File: config.mk
export PLATFORM = ihp-sg13g2
export DESIGN_NAME = regfile_wb_scheduler
export DESIGN_NICKNAME = d
export VERILOG_FILES = /design/src/rtl/regfile_wb_scheduler.sv
export SDC_FILE = /design/constraint.sdc
export NUM_CORES = 1
export LEC_CHECK = 0
export BUFFER_PORTS_ARGS = -buffer_cell sg13g2_buf_2
export CAP_MARGIN = 20
export CORE_MARGIN = 24
export CORE_UTILIZATION = 45
export CTS_BUF_LIST = sg13g2_buf_8
export CTS_CLUSTER_SIZE = 4
export DETAILED_ROUTE_END_ITERATION = 6
export PLACE_DENSITY = 0.76
export SLEW_MARGIN = 20
export SYNTH_ARGS = -nofsm -noshare
export SYNTH_HDL_FRONTEND = slang
export SYNTH_SLANG_ARGS = --single-unit
File: constraint.sdc
create_clock -name i_clk -period 2.3 [get_ports i_clk]
set_clock_uncertainty 0.05 [all_clocks]
set_input_delay 0.23 -clock i_clk [delete_from_list [all_inputs] [get_ports i_clk]]
set_output_delay 0.23 -clock i_clk [all_outputs]
set_load 0.02 [all_outputs]
File: src/rtl/regfile_wb_scheduler.sv
// Write-back arbiter and long-op scoreboard for the register file's single write port.
// Source A (ALU) has fixed priority; source B (long ops) is protected from starvation by throttling issue.
module regfile_wb_scheduler #(
   parameter int unsigned MAX_OUTSTANDING = 4,
   parameter int unsigned STARVE_LIMIT    = 8
) (
   input  logic        i_clk,
   input  logic        i_reset_n,
   input  logic        i_issue_valid,
   input  logic [4:0]  i_issue_rd,
   input  logic [4:0]  i_issue_rs1,
   input  logic [4:0]  i_issue_rs2,
   input  logic        i_issue_use_rs1,
   input  logic        i_issue_use_rs2,
   input  logic        i_issue_long,
   output logic        o_issue_stall,
   input  logic        i_wba_valid,
   input  logic [4:0]  i_wba_rd,
   input  logic [31:0] i_wba_data,
   input  logic        i_wbb_valid,
   input  logic [4:0]  i_wbb_rd,
   input  logic [31:0] i_wbb_data,
   output logic        o_wbb_ready,
   output logic        o_rd_wren,
   output logic [4:0]  o_rd_addr,
   output logic [31:0] o_rd_data,
   output logic [31:0] o_busy,
   output logic        o_sb_err
);

   localparam logic [3:0] MAX_CNT    = 4'(MAX_OUTSTANDING);
   localparam logic [7:0] STARVE_LIM = 8'(STARVE_LIMIT);

   logic [31:0] busy_q, busy_d;
   logic [3:0]  out_cnt_q, out_cnt_d;
   logic [7:0]  wait_cnt_q, wait_cnt_d;
   logic        starve_hold_q, starve_hold_d;
   logic        rd_wren_q, rd_wren_d;
   logic [4:0]  rd_addr_q, rd_addr_d;
   logic [31:0] rd_data_q, rd_data_d;
   logic        sb_err_q, sb_err_d;

   logic hazard;
   logic full;
   logic issue_long_acc;
   logic b_acc;

   // Stall is decided from registered busy only: a clear landing this cycle is not bypassed.
   always_comb begin
      hazard = (i_issue_use_rs1 && busy_q[i_issue_rs1]) ||
               (i_issue_use_rs2 && busy_q[i_issue_rs2]) ||
               busy_q[i_issue_rd];
      full           = i_issue_long && (out_cnt_q == MAX_CNT);
      o_issue_stall  = i_issue_valid && (hazard || full || starve_hold_q);
      issue_long_acc = i_issue_valid && !o_issue_stall && i_issue_long;
      o_wbb_ready    = !i_wba_valid;
      b_acc          = i_wbb_valid && o_wbb_ready;
   end

   // NOTE: every signal written in an always_comb gets a default first, so no latch is inferred.
   always_comb begin
      busy_d = busy_q;
      if (b_acc) begin
         busy_d[i_wbb_rd] = 1'b0;
      end
      if (issue_long_acc && (i_issue_rd != 5'd0)) begin
         busy_d[i_issue_rd] = 1'b1;
      end
      busy_d[0] = 1'b0;

      out_cnt_d = out_cnt_q;
      if (issue_long_acc && !b_acc) begin
         out_cnt_d = out_cnt_q + 4'd1;
      end else if (!issue_long_acc && b_acc && (out_cnt_q != 4'd0)) begin
         out_cnt_d = out_cnt_q - 4'd1;
      end

      wait_cnt_d = 8'd0;
      if (i_wbb_valid && !o_wbb_ready) begin
         wait_cnt_d = (wait_cnt_q == 8'hFF) ? wait_cnt_q : wait_cnt_q + 8'd1;
      end

      starve_hold_d = starve_hold_q || (wait_cnt_d >= STARVE_LIM);
      if (b_acc) begin
         starve_hold_d = 1'b0;
      end

      sb_err_d = sb_err_q || (b_acc && (i_wbb_rd != 5'd0) && !busy_q[i_wbb_rd]);
   end

   // x0 writes still win the port and complete their handshake, but never raise the write enable.
   always_comb begin
      rd_wren_d = 1'b0;
      rd_addr_d = rd_addr_q;
      rd_data_d = rd_data_q;
      if (i_wba_valid) begin
         rd_wren_d = (i_wba_rd != 5'd0);
         rd_addr_d = i_wba_rd;
         rd_data_d = i_wba_data;
      end else if (b_acc) begin
         rd_wren_d = (i_wbb_rd != 5'd0);
         rd_addr_d = i_wbb_rd;
         rd_data_d = i_wbb_data;
      end
   end

   // NOTE: state registers use non-blocking assignments only; the comb blocks above use blocking.
   always_ff @(posedge i_clk or negedge i_reset_n) begin
      if (!i_reset_n) begin
         busy_q        <= '0;
         out_cnt_q     <= '0;
         wait_cnt_q    <= '0;
         starve_hold_q <= 1'b0;
         rd_wren_q     <= 1'b0;
         rd_addr_q     <= '0;
         rd_data_q     <= '0;
         sb_err_q      <= 1'b0;
      end else begin
         busy_q        <= busy_d;
         out_cnt_q     <= out_cnt_d;
         wait_cnt_q    <= wait_cnt_d;
         starve_hold_q <= starve_hold_d;
         rd_wren_q     <= rd_wren_d;
         rd_addr_q     <= rd_addr_d;
         rd_data_q     <= rd_data_d;
         sb_err_q      <= sb_err_d;
      end
   end

   assign o_rd_wren = rd_wren_q;
   assign o_rd_addr = rd_addr_q;
   assign o_rd_data = rd_data_q;
   assign o_busy    = busy_q;
   assign o_sb_err  = sb_err_q;

endmodule

Word level (Yosys, flattened, before mapping)
Index checks and enable logic that the tools add are counted.

Register bits after elaboration: 83. Memories: 0. Output and inout bits: 73. Bits in read-only memories: 0. Word-level logic and storage cells: 81. RAM bits: 0. Bits in latches: 0. Input port bits: 97.

Multiply operators: 0. Equal/unequal tests: 2. Div/mod/pow operators: 0. Bitwise gates (word level): 3. Reductions and logical operators: 33. Add/subtract/negate cells: 3. Shifts and indexed selects: 0. Mux-type cells: 25. $lt $le $gt $ge: 7.

Operator list (number): 2-to-1 mux 32 bit (4); bitwise AND 32 bit (1); NOT 32 bit (1); OR 32 bit (1); less-than comparator 5 x 6 -> 1 bit, second input constant (4); binary-select mux 1 bit (select 5 bit) (4); logical AND 1 bit (16); 2-to-1 mux 8 bit (2); nonzero test 5 bit (3); demux 1 bit (select 5 bit) (2); greater-or-equal comparator 5 x 1 -> 1 bit, second input constant (2); 2-to-1 mux 5 bit (2); 2-to-1 mux 1 bit (9); adder 8 x 1 -> 8 bit, second input constant (1); == test 8 bit, second input constant (1); greater-or-equal comparator 8 x 4 -> 1 bit, second input constant (1); 2-to-1 mux 4 bit (2); logical OR 1 bit (6); logical NOT 1 bit (5); adder 4 x 1 -> 4 bit, second input constant (1); == test 4 x 3 -> 1 bit, second input constant (1); nonzero test 2 bit (2); nonzero test 4 bit (1); subtractor 4 x 1 -> 4 bit, second input constant (1).

Depth between registers and ports, before layout
Gate-level depths: netlist of run 1.

Depth after elaboration: 16. Depth in mapped cells: 12. Depth with buffers taken out: 8.

Worst setup path before layout of run 1
OpenSTA, ideal clock, no wires.

Path type: input to register. From: input port i_issue_rs1[1]. To: register busy_q[13] (netlist: o_busy[13]). Data required time: 2.118 ns. Slack: 0.584 ns. Data arrival time: 1.534 ns. Path buffers: 3. Stages on the path: 11. Library setup time: 0.132 ns. Path through: buf_2 mux4_1 mux4_1 nor2_1 a21oi_1 a221oi_1 and3_1 buf_8 nand3_1 buf_4 o21ai_1.

Word-level cells in the longest chain between the ends: 13.

Ends and longest elaborated chain: start: declaration (RTL line 11) `input logic [4:0] i_issue_rs1,`; binary-select mux 1 bit (select 5 bit) (RTL line 50) `hazard = (i_issue_use_rs1 && busy_q[i_issue_rs1]) ||`; 2-to-1 mux 1 bit (not written as such) (RTL line 50); logical AND 1 bit (RTL line 50); logical OR 1 bit (RTL line 50); logical OR 1 bit (RTL line 51) `(i_issue_use_rs2 && busy_q[i_issue_rs2]) ||`; logical OR 1 bit (2 in series) (RTL line 54) `o_issue_stall = i_issue_valid && (hazard || full || starve_hold_q);`; logical AND 1 bit (RTL line 54); logical NOT 1 bit (RTL line 55) `issue_long_acc = i_issue_valid && !o_issue_stall && i_issue_long;`; logical AND 1 bit (2 in series) (RTL line 55); logical AND 1 bit (RTL line 66) `if (issue_long_acc && (i_issue_rd != 5'd0)) begin`; 2-to-1 mux 32 bit (RTL line 66); net busy_d[13] (RTL line 34) `logic [31:0] busy_q, busy_d;`; end signal: assignment (RTL line 119) `busy_q <= busy_d;`; end: declaration (RTL line 34).

The timed path passes the listed nets, and every way through them passes these cells. The select of a mux whose other input is x is not followed. A chain may end at the register's enable or synchronous reset.

Final worst setup path of run 1
From: register busy_q[11] (netlist: o_busy[11]). To: register busy_q[17] (netlist: o_busy[17]).

Word-level cells in the longest chain between the ends: 13. Elaborated cells on any way between the ends: 18. Classes of those cells: 7 x mux; 11 x reduce/logical.

Ends and longest elaborated chain (RTL line): binary-select mux 1 bit (select 5 bit) (on tied branches) (50, 51); 2-to-1 mux 1 bit (on tied branches) (50, 51); logical AND 1 bit (on tied branches) (50, 51); logical OR 1 bit (50); logical OR 1 bit * (51); logical OR 1 bit * (2 in series) (54); logical AND 1 bit * (54); logical NOT 1 bit * (55); logical AND 1 bit * (2 in series) (55); logical AND 1 bit * (66); 2-to-1 mux 32 bit * (66); net busy_d[17] (34).

The timed path passes the listed nets; every way through them passes the cells marked *. The select of a mux whose other input is x is not followed.

==> results of run 1 <==
worst min path at each step:
stage	to	cells after the start	start	slack, ps
finish	o_rd_data[6]	3	i_wba_data[6]	120
global route	o_rd_data[30]	3	i_wba_data[30]	110
CTS	o_rd_data[6]	3	i_wba_data[6]	110
detailed placement	wait_cnt_q[7]	2	wait_cnt_q[7]	250
global placement	wait_cnt_q[7]	2	wait_cnt_q[7]	250
floorplan	wait_cnt_q[7]	2	wait_cnt_q[7]	230
registers in the layout, summed over array words and instances (netlist names):
name           cells
o_rd_addr          5
o_sb_err           1
out_cnt_q          4
wait_cnt_q         8
starve_hold_q      1
o_busy            31
o_rd_data         32
o_rd_wren          1
cells by family (layout without fill, tap and decap cells):
family | after synthesis | in the layout | synth area share [%]
buffers and inverters | 60 | 265 | 6.49
AO/OA/AOI/OAI | 169 | 169 | 17.1
XOR/XNOR | 5 | 5 | 0.790
other | 1 | 1 | 0.0790
multiplexers | 43 | 43 | 14.6
flip-flops | 83 | 83 | 44.2
AND/OR/NAND/NOR | 177 | 177 | 16.8
per-stage QoR:
| step | cell area [um2] | cells |
|---|---|---|
| final | 11100 | 743 |
| after CTS | 11100 | 743 |
| after global routing | 11100 | 743 |
| after detailed placement | 10600 | 713 |
| after floorplan | 9190 | 538 |
| after global placement | 10600 | 713 |
critical path, stage by stage, from the launching register on:
cell      delay, ps
dfrbpq_1        260
mux4_1          250
mux2_1          130
and2_1           80
or3_1           140
a221oi_1        240
and3_1          280
nand3_1         110
buf_1           190
o21ai_1         160
cell usage in the layout (no fill, tap or decap):
cell type | Yosys | routed
or4_1 | 1 | 1
nand3_1 | 16 | 16
buf_1 | 36 | 56
buf_2 | 2 | 169
mux2_1 | 15 | 15
dfrbpq_1 | 83 | 83
a221oi_1 | 4 | 4
and4_1 | 1 | 1
a22oi_1 | 3 | 3
xnor2_1 | 4 | 4
a21oi_1 | 54 | 54
a21o_1 | 2 | 2
or3_1 | 3 | 3
nand2_1 | 50 | 50
nand4_1 | 1 | 1
inv_1 | 10 | 23
xor2_1 | 1 | 1
nor2b_1 | 52 | 52
and2_1 | 5 | 5
and3_1 | 2 | 2
nand3b_1 | 6 | 6
or2_1 | 2 | 2
nor4_1 | 3 | 3
mux4_1 | 28 | 28
buf_8 | 3 | 17
o21ai_1 | 106 | 106
nor2_1 | 17 | 17
nand2b_1 | 10 | 10
tielo | 1 | 1
nor3_1 | 8 | 8
layer usage:
layer	track usage [%]	share of wire, %	routed length [um]	vias up
Metal5	0	0.12	29	-
Metal3	12.3	38	9340	205
Metal1	-	-	-	2409
Metal4	0.295	5.9	1430	6
Metal2	24.4	55	13500	2292
area by class of cell:
cell class,instances,area (um2)
Clock inverter,13,70.8
Fill cell,1111,8880
Sequential cell,83,4070
Inverter,10,54.4
Clock buffer,17,401
Timing Repair Buffer,225,1940
Tie cell,1,7.26
Multi-Input combinational cell,394,4520
report_power, final:
group | internal, mW | switching, mW | total (mW)
Sequential | 2.16 | 0.161 | 2.32
Combinational | 0.371 | 0.389 | 0.760
Clock | 0.555 | 0.380 | 0.935
Total | 3.08 | 0.929 | 4.01
==> impl_metrics.json, run 1 <==
{
  "status": "finished with violations",
  "violations": "max-fanout violations",
  "worst_slack_ps": 266,
  "antenna_found_initial": 0,
  "finalSetupTns_ps": 0,
  "setup.worst_path.end_class": "register",
  "routed_wl_um": 24300,
  "reg2reg_from": "o_busy[11]",
  "yosysTopAreaCell": "dfrbpq_1",
  "finalSetupViolCount": 0,
  "synth_most_common_cell": "o21ai_1",
  "crit_start": "o_busy[11]",
  "netlist_area_mm2": 0.00919,
  "grt_util_all_layers_pct": 8.87,
  "cp_max_fo": 8,
  "cts_setup_buffers": 0,
  "vias_per_cell": 6.61,
  "fp.coreArea_mm2": 0.0199,
  "fin_util_pct": 55.5,
  "vias": 4912,
  "min_period_ps": 2030,
  "drv_fanout": 1,
  "nets": 829,
  "syn_avg_cell_area_um2": 17.1,
  "grt_pass1_vias": 4905,
  "synth_commonest_cells": "o21ai_1 (106), dfrbpq_1 (83), a21oi_1 (54)",
  "p_leak_nw": 620,
  "p_per_area_mw_per_mm2": 363,
  "die_y_um": 191,
  "r2r_slack_ps": 270,
  "numCtsBuffers": 17,
  "syn_inst": 538,
  "setup.worst_path.class": "reg2reg",
  "ys_ff_latch": 83,
  "clkSinkCount": 83,
  "grt_max_degree": 17,
  "ys_top_cells_by_area": "dfrbpq_1 (44%), mux4_1 (12%), o21ai_1 (10%), a21oi_1 (5.3%), nor2b_1 (5.1%)",
  "finalPower_mw": 4.01,
  "rr_worst_depth": 9,
  "first_pass_iters": 4,
  "io_pins": 170,
  "post_drt_wl_per_cell_um": 32.6,
  "maxCapViolations": 0,
  "drive_gt1_share_pct": 25.0,
  "synth_top_area_share_pct": 44.2,
  "worstPathArrival_ps": 2060,
  "dpl.hpwl_um": 19700,
  "tightest_slew_ps": 411,
  "dieWidth_um": 191,
  "synth-main-ff-cell": "dfrbpq_1",
  "placement.io_buffers": 168,
  "start_util_pct": 46.1,
  "clockBufferDepth": 2,
  "yosysWarnings": 1,
  "yosysSeqAreaShare_pct": 44.2,
  "grt_overflow": 0,
  "r2r_end": "o_busy[17]",
  "final_hold_viol_count": 0,
  "yosysUniqueCellTypes": 32,
  "n_antenna_cell": 0,
  "finalCritPeriodShare_pct": 88.4,
  "place_congestion": 0.552,
  "die-area_mm2": 0.0365,
  "start_kind": "register",
  "final-max-slew-violation-count": 0,
  "clkTransAtPathRegs_ps": 30,
  "critPathRequiredTime_ps": 2330,
  "antenna_left": 0,
  "ir_drop_mv": 3.81,
  "whs_ps": 123,
  "post_cts_resize_count": 0,
  "syn_nets": 635,
  "grt_first_pass_wirelength_um": 36100,
  "cts_tree": "done",
  "pre_cts_ws_ps": 125,
  "ctsHoldBuffers": 0,
  "htree_levels": 4,
  "hold_path.class": "in2reg",
  "nWellTaps": 0,
  "ctsRootBufferMaster": "buf_8",
  "fmax_mhz": 492,
  "rsz0062_at_grt": "false",
  "crit_end": "o_busy[17]",
  "drt_iter0_markers": 417,
  "slew_headroom_pct": 83.6,
  "clock_latency_ps": 230,
  "rows": 37,
  "drt_drc_violations_left": 0,
  "syn_to_final_growth_pct": 20.3
}
(Power assumes the default switching activity.)
==> run 2, diff against run 1 <==
Clock period 2.3 ns to 2.52 ns, I/O delays scaled along.
==> run 2 against run 1 <==
The run still ends with max-fanout violations unresolved. Core utilization barely moved. Cell area barely moved. First-iteration DRC count fell by 2.4%. Power fell by 9.0%. Clock power fell by 8.7%.
==> impl_metrics.json, run 2 (synthesis gave the netlist of run 1 again) <==
{
  "maxCapViolations": 0,
  "fp.coreArea_mm2": 0.0199,
  "post_cts_resize_count": 0,
  "whs_endpoint": "o_rd_data[26]",
  "ctsRootBufferMaster": "buf_8",
  "worst_slack_ps": 526,
  "finalSetupTns_ps": 0,
  "cp_common_cell": "buf_1",
  "cts_tree": "done",
  "use_metal4_pct": 0.515,
  "setup.worst_path.end_class": "register",
  "grt_busiest_layer": "Metal2",
  "reg2reg_from": "o_busy[2]",
  "final_hold_viol_count": 0,
  "setup.worst_path.class": "in2reg",
  "hold_path.class": "in2reg",
  "gr-usage-metal2_pct": 24.6,
  "vias": 4893,
  "post_drt_wl_per_cell_um": 32.4,
  "cp_num_buf_inv": 3,
  "antenna_left": 0,
  "routed_wl_um": 24000,
  "path_delay_family": "compound AO/OA/AOI/OAI gates",
  "clkSinkCount": 83,
  "fmax_mhz": 501,
  "antenna_found_initial": 0,
  "n_antenna_cell": 0,
  "drive_gt1_share_pct": 25.5,
  "final_cell_mix": "buf_2 (172), o21ai_1 (106), dfrbpq_1 (83), a21oi_1 (54), nor2b_1 (52)",
  "violations": "max-fanout violations",
  "dpl.hpwl_um": 19600,
  "crit_chain": "buf_2 -> buf_1 -> mux2_1 -> a22oi_1 -> mux4_1 -> a21oi_1 -> a221oi_1 -> and3_1 -> nand3b_1 -> buf_1 -> o21ai_1",
  "start_kind": "primary input",
  "intPower_mw": 2.81,
  "crit_path_max_incr_delay_ps": 270,
  "drv_fanout": 1,
  "hold_start": "i_wba_data[26]",
  "dieWidth_um": 191,
  "cts_setup_buffers": 0,
  "io_pins": 170,
  "tightest_slew_ps": 413,
  "clock_latency_ps": 230,
  "fin_util_pct": 55.4,
  "pre_cts_ws_ps": 343,
  "ir_drop_mv": 3.59,
  "place_congestion": 0.559,
  "rr_worst_depth": 9,
  "numCtsBuffers": 17,
  "clock_power_share_pct": 23.4,
  "grt_util_all_layers_pct": 8.85,
  "placement.io_buffers": 168,
  "grtUsagemetal3_pct": 11.9,
  "grt_max_degree": 17,
  "vias_per_cell": 6.60,
  "min_period_ps": 1990,
  "finalSetupViolCount": 0,
  "slew_headroom_pct": 83.5,
  "p_per_area_mw_per_mm2": 330,
  "grt_overflow": 0,
  "critPathRequiredTime_ps": 2560,
  "rows": 37,
  "grt_first_pass_wirelength_um": 36100,
  "die_y_um": 191,
  "syn_to_final_growth_pct": 20.2,
  "nWellTaps": 0,
  "drt_iter0_markers": 407,
  "switching_share_pct": 23.0,
  "die-area_mm2": 0.0365,
  "drt_drc_violations_left": 0,
  "status": "finished with violations",
  "clkTransAtPathRegs_ps": 30,
  "grt_pass1_vias": 4817,
  "final-max-slew-violation-count": 0,
  "final_common_cell": "buf_2",
  "nets": 827,
  "cp_max_fo": 8,
  "combPwrFrac_pct": 19.0,
  "htree_levels": 4,
  "start_util_pct": 46.1,
  "finalCritPeriodShare_pct": 79.1,
  "largest_reg_flops": 32,
  "whs_ps": 137,
  "fill_cells": 1110,
  "cpMaxStageDelayCell": "and3_1",
  "ctsHoldBuffers": 0,
  "pwr-share-seq_pct": 57.6,
  "r2r_slack_ps": 590,
  "worstPathArrival_ps": 2030,
  "r2r_end": "o_busy[26]",
  "clockBufferDepth": 2,
  "p_leak_nw": 621,
  "p_sw_uw": 838,
  "hold_depth": 3,
  "first_pass_iters": 4,
  "rsz0062_at_grt": "false"
}
## run 2: metrics by stage
step                cells  power [mW]  instance area [um2]
floorplan             538        2.51                 9190
global placement      711        2.79                10600
detailed placement    711        2.81                10600
CTS                   741        3.67                11100
global route          741        3.80                11100
finish                741        3.65                11100
## run 2: worst max-delay path by stage
stage                   start    endpoint  slack [ps]  cells after the start
2_1_floorplan  i_issue_rs1[1]  o_busy[13]         780                     11
3_3_place_gp   i_issue_rs2[2]  o_busy[13]         380                     11
3_5_place_dp   i_issue_rs1[0]  o_busy[14]         340                     11
4_1_cts        i_issue_rs1[0]  o_busy[14]         580                     11
5_1_grt             o_busy[2]  o_busy[26]         420                      9
6_report       i_issue_rs1[0]  o_busy[26]         530                     11
## run 2: worst reg2reg max path, stage by stage, from the launching register on
cell and delay [ps]:
dfrbpq_1 240, mux2_1 140, mux2_1 110, a221oi_1 180
nand4_1 180, a221oi_1 170, and3_1 270, nand3b_1 120
buf_1 190, o21ai_1 130
## run 2: cell type report
class                   instances  area (um2)  share of cell area [%]
multi-input cells             394        4520                    40.9
flip-flops and latches         83        4070                    36.8
repair buffers                223        1930                    17.5
clock buffers                  17         401                    3.63
clock inverters                13        70.8                   0.640
inverters                      10        54.4                   0.493
tie cells                       1        7.26                  0.0657
## run 2: power groups by stage
| stage | clock network (mW) | logic [mW] | registers [mW] |
|---|---|---|---|
| finish | 0.854 | 0.694 | 2.10 |
| global route | 0.923 | 0.750 | 2.12 |
| CTS | 0.869 | 0.697 | 2.10 |
| detailed placement | 0 | 0.693 | 2.12 |
| global placement | 0 | 0.673 | 2.11 |
| floorplan | 0 | 0.369 | 2.14 |
## run 2: metal layers
layer | vias up | wire, um
Metal5 | - | 0
Metal4 | 0 | 1500
Metal3 | 211 | 9090
Metal2 | 2277 | 13400
Metal1 | 2405 | -
==> run 3, diff against run 2 <==
Settings changed: PLACE_DENSITY 0.76 to 0.79.
Clock period 2.52 ns to 1.8 ns, I/O delays scaled along.
==> run 3 against run 2 <==
The flow still finishes with violations (max-fanout violations). Critical path type is now reg2reg. Sequential power rose by 41%. Clock power rose by 43%. Via count rose by 5.1%. Largest power group unchanged.
==> impl_metrics.json, run 3 (synthesis gave the netlist of run 1 again) <==
{
  "drive_gt1_share_pct": 28.3,
  "vias_per_cell": 6.62,
  "maxCapViolations": 0,
  "htree_levels": 4,
  "metal2Wirelength_um": 13900,
  "critPathRequiredTime_ps": 1840,
  "violations": "max-fanout violations",
  "wl_metal3_um": 9750,
  "whs_ps": 67.1,
  "routed_wl_um": 25100,
  "cp_max_fo": 8,
  "setup.worst_path.class": "reg2reg",
  "clkTransAtPathRegs_ps": 30,
  "rsz0062_at_grt": "true",
  "final_hold_viol_count": 0,
  "die-area_mm2": 0.0365,
  "placement.io_buffers": 168,
  "slew_headroom_pct": 87.5,
  "nWellTaps": 0,
  "nets": 863,
  "io_pins": 170,
  "largest_reg_flops": 32,
  "intPower_mw": 4.00,
  "clkSinkCount": 83,
  "drt_iter0_markers": 380,
  "worstPathArrival_ps": 1780,
  "start_util_pct": 46.1,
  "fmax_mhz": 576,
  "grt_util_all_layers_pct": 9.03,
  "n_antenna_cell": 0,
  "tightest_slew_ps": 314,
  "regArea_mm2": 0.00411,
  "combPwrFrac_pct": 20.1,
  "place_congestion": 0.570,
  "die_y_um": 191,
  "finalPower_mw": 5.23,
  "rows": 37,
  "first_pass_iters": 5,
  "grt_pass1_vias": 4841,
  "p_leak_nw": 606,
  "multi_input_area_mm2": 0.00453,
  "ir_drop_mv": 3.93,
  "finalSetupTns_ps": 0,
  "vias": 5144,
  "antenna_left": 0,
  "grt_overflow": 0,
  "fp.coreArea_mm2": 0.0199,
  "finalCritPeriodShare_pct": 96.4,
  "switching_share_pct": 23.6,
  "grt_max_degree": 17,
  "finalSetupViolCount": 0,
  "post_drt_wl_per_cell_um": 32.3,
  "cts_tree": "done",
  "status": "finished with violations",
  "fill_cells": 1076,
  "setup.worst_path.end_class": "register",
  "metal4_length_um": 1460,
  "syn_to_final_growth_pct": 24.4,
  "p_per_area_mw_per_mm2": 458,
  "pwr-share-seq_pct": 56.6,
  "clock_power_share_pct": 23.4,
  "final_cell_mix": "buf_2 (172), o21ai_1 (106), buf_1 (80), dfrbpq_1 (61), a21oi_1 (53)",
  "numCtsBuffers": 17,
  "drt_drc_violations_left": 0,
  "start_kind": "register",
  "drv_fanout": 1,
  "clockBufferDepth": 2,
  "ctsRootBufferMaster": "buf_8",
  "dieWidth_um": 191,
  "p_sw_mw": 1.23,
  "hold_path.class": "in2reg",
  "dpl.hpwl_um": 20200,
  "clock_latency_ps": 230,
  "min_period_ps": 1740,
  "antenna_found_initial": 0,
  "grt_first_pass_wirelength_um": 36800,
  "final-max-slew-violation-count": 0,
  "final_common_cell": "buf_2"
}
[run 3: cell types whose count changed in the layout (fill, tap and decap cells not counted)]
| cell | change |
|---|---|
| buf_1 | +29 |
| dfrbpq_1 | -22 |
| dfrbpq_2 | +22 |
| buf_4 | +4 |
| buf_8 | +3 |
| a21oi_1 | -1 |
| a21oi_2 | +1 |
| and3_1 | -1 |
| and3_2 | +1 |
[run 3: cell type report]
class	instances	share of cell area, %
Sequential cell	83	35.9
Tie cell	1	0.0635
Multi-Input combinational cell	394	39.6
Inverter	10	0.476
Clock buffer	17	3.51
Timing Repair Buffer	259	19.8
Clock inverter	13	0.619
[run 3: what timing repair did]
action | CTS | global route
hold buffers | 0 | 0
endpoints found under the hold margin | 0 | 0
setup endpoints to repair | 0 | 36
gates resized for setup | 0 | 28
setup buffers | 0 | 11
[run 3: per-layer routing]
layer | GRT usage [%] | up-vias | part of all wire [%]
Metal5 | 0 | - | 0.024
Metal4 | 0.233 | 2 | 5.8
Metal3 | 12.3 | 256 | 39
Metal2 | 25.1 | 2415 | 55
Metal1 | - | 2471 | -
[run 3: stage by stage]
stage               util [%]  setup slack [ps]  instances  cell area [um2]
floorplan                  -               134        538             9190
CTS                     56.6              5.69        767            11300
global placement        54.2             -50.4        737            10800
global route            57.4             -38.5        777            11400
detailed placement      54.2             -85.2        737            10800
finish                  57.4              64.2        777            11400
[run 3: power groups by stage]
stage | Combinational, mW | Sequential [mW] | Clock (mW)
finish | 1.05 | 2.96 | 1.22
detailed placement | 1.01 | 2.96 | 0
global route | 1.13 | 2.98 | 1.31
CTS | 1.02 | 2.94 | 1.23
floorplan | 0.517 | 3.00 | 0
global placement | 0.983 | 2.96 | 0
[run 3: critical path, cell delays in order, from the launching register on]
cell	delay, ps
dfrbpq_1	240
mux4_1	220
mux4_1	180
nor2_1	70
a21oi_1	50
a221oi_1	220
and3_2	230
nand3_1	120
buf_8	120
o21ai_1	100
[run 3: path summary, 6_finish.rpt]
check                                 to  slack [ps]           start  depth (start not counted)
min in group asynchronous   out_cnt_q[2]         140       i_reset_n                          1
max in group asynchronous     o_busy[16]        1010       i_reset_n                          3
hold reg to reg                 o_sb_err         260        o_sb_err                          1
setup reg to reg              o_busy[23]          60      o_busy[18]                          9
setup / recovery              o_busy[23]          60      o_busy[18]                          9
hold / removal             o_rd_data[28]          70  i_wba_data[28]                          3
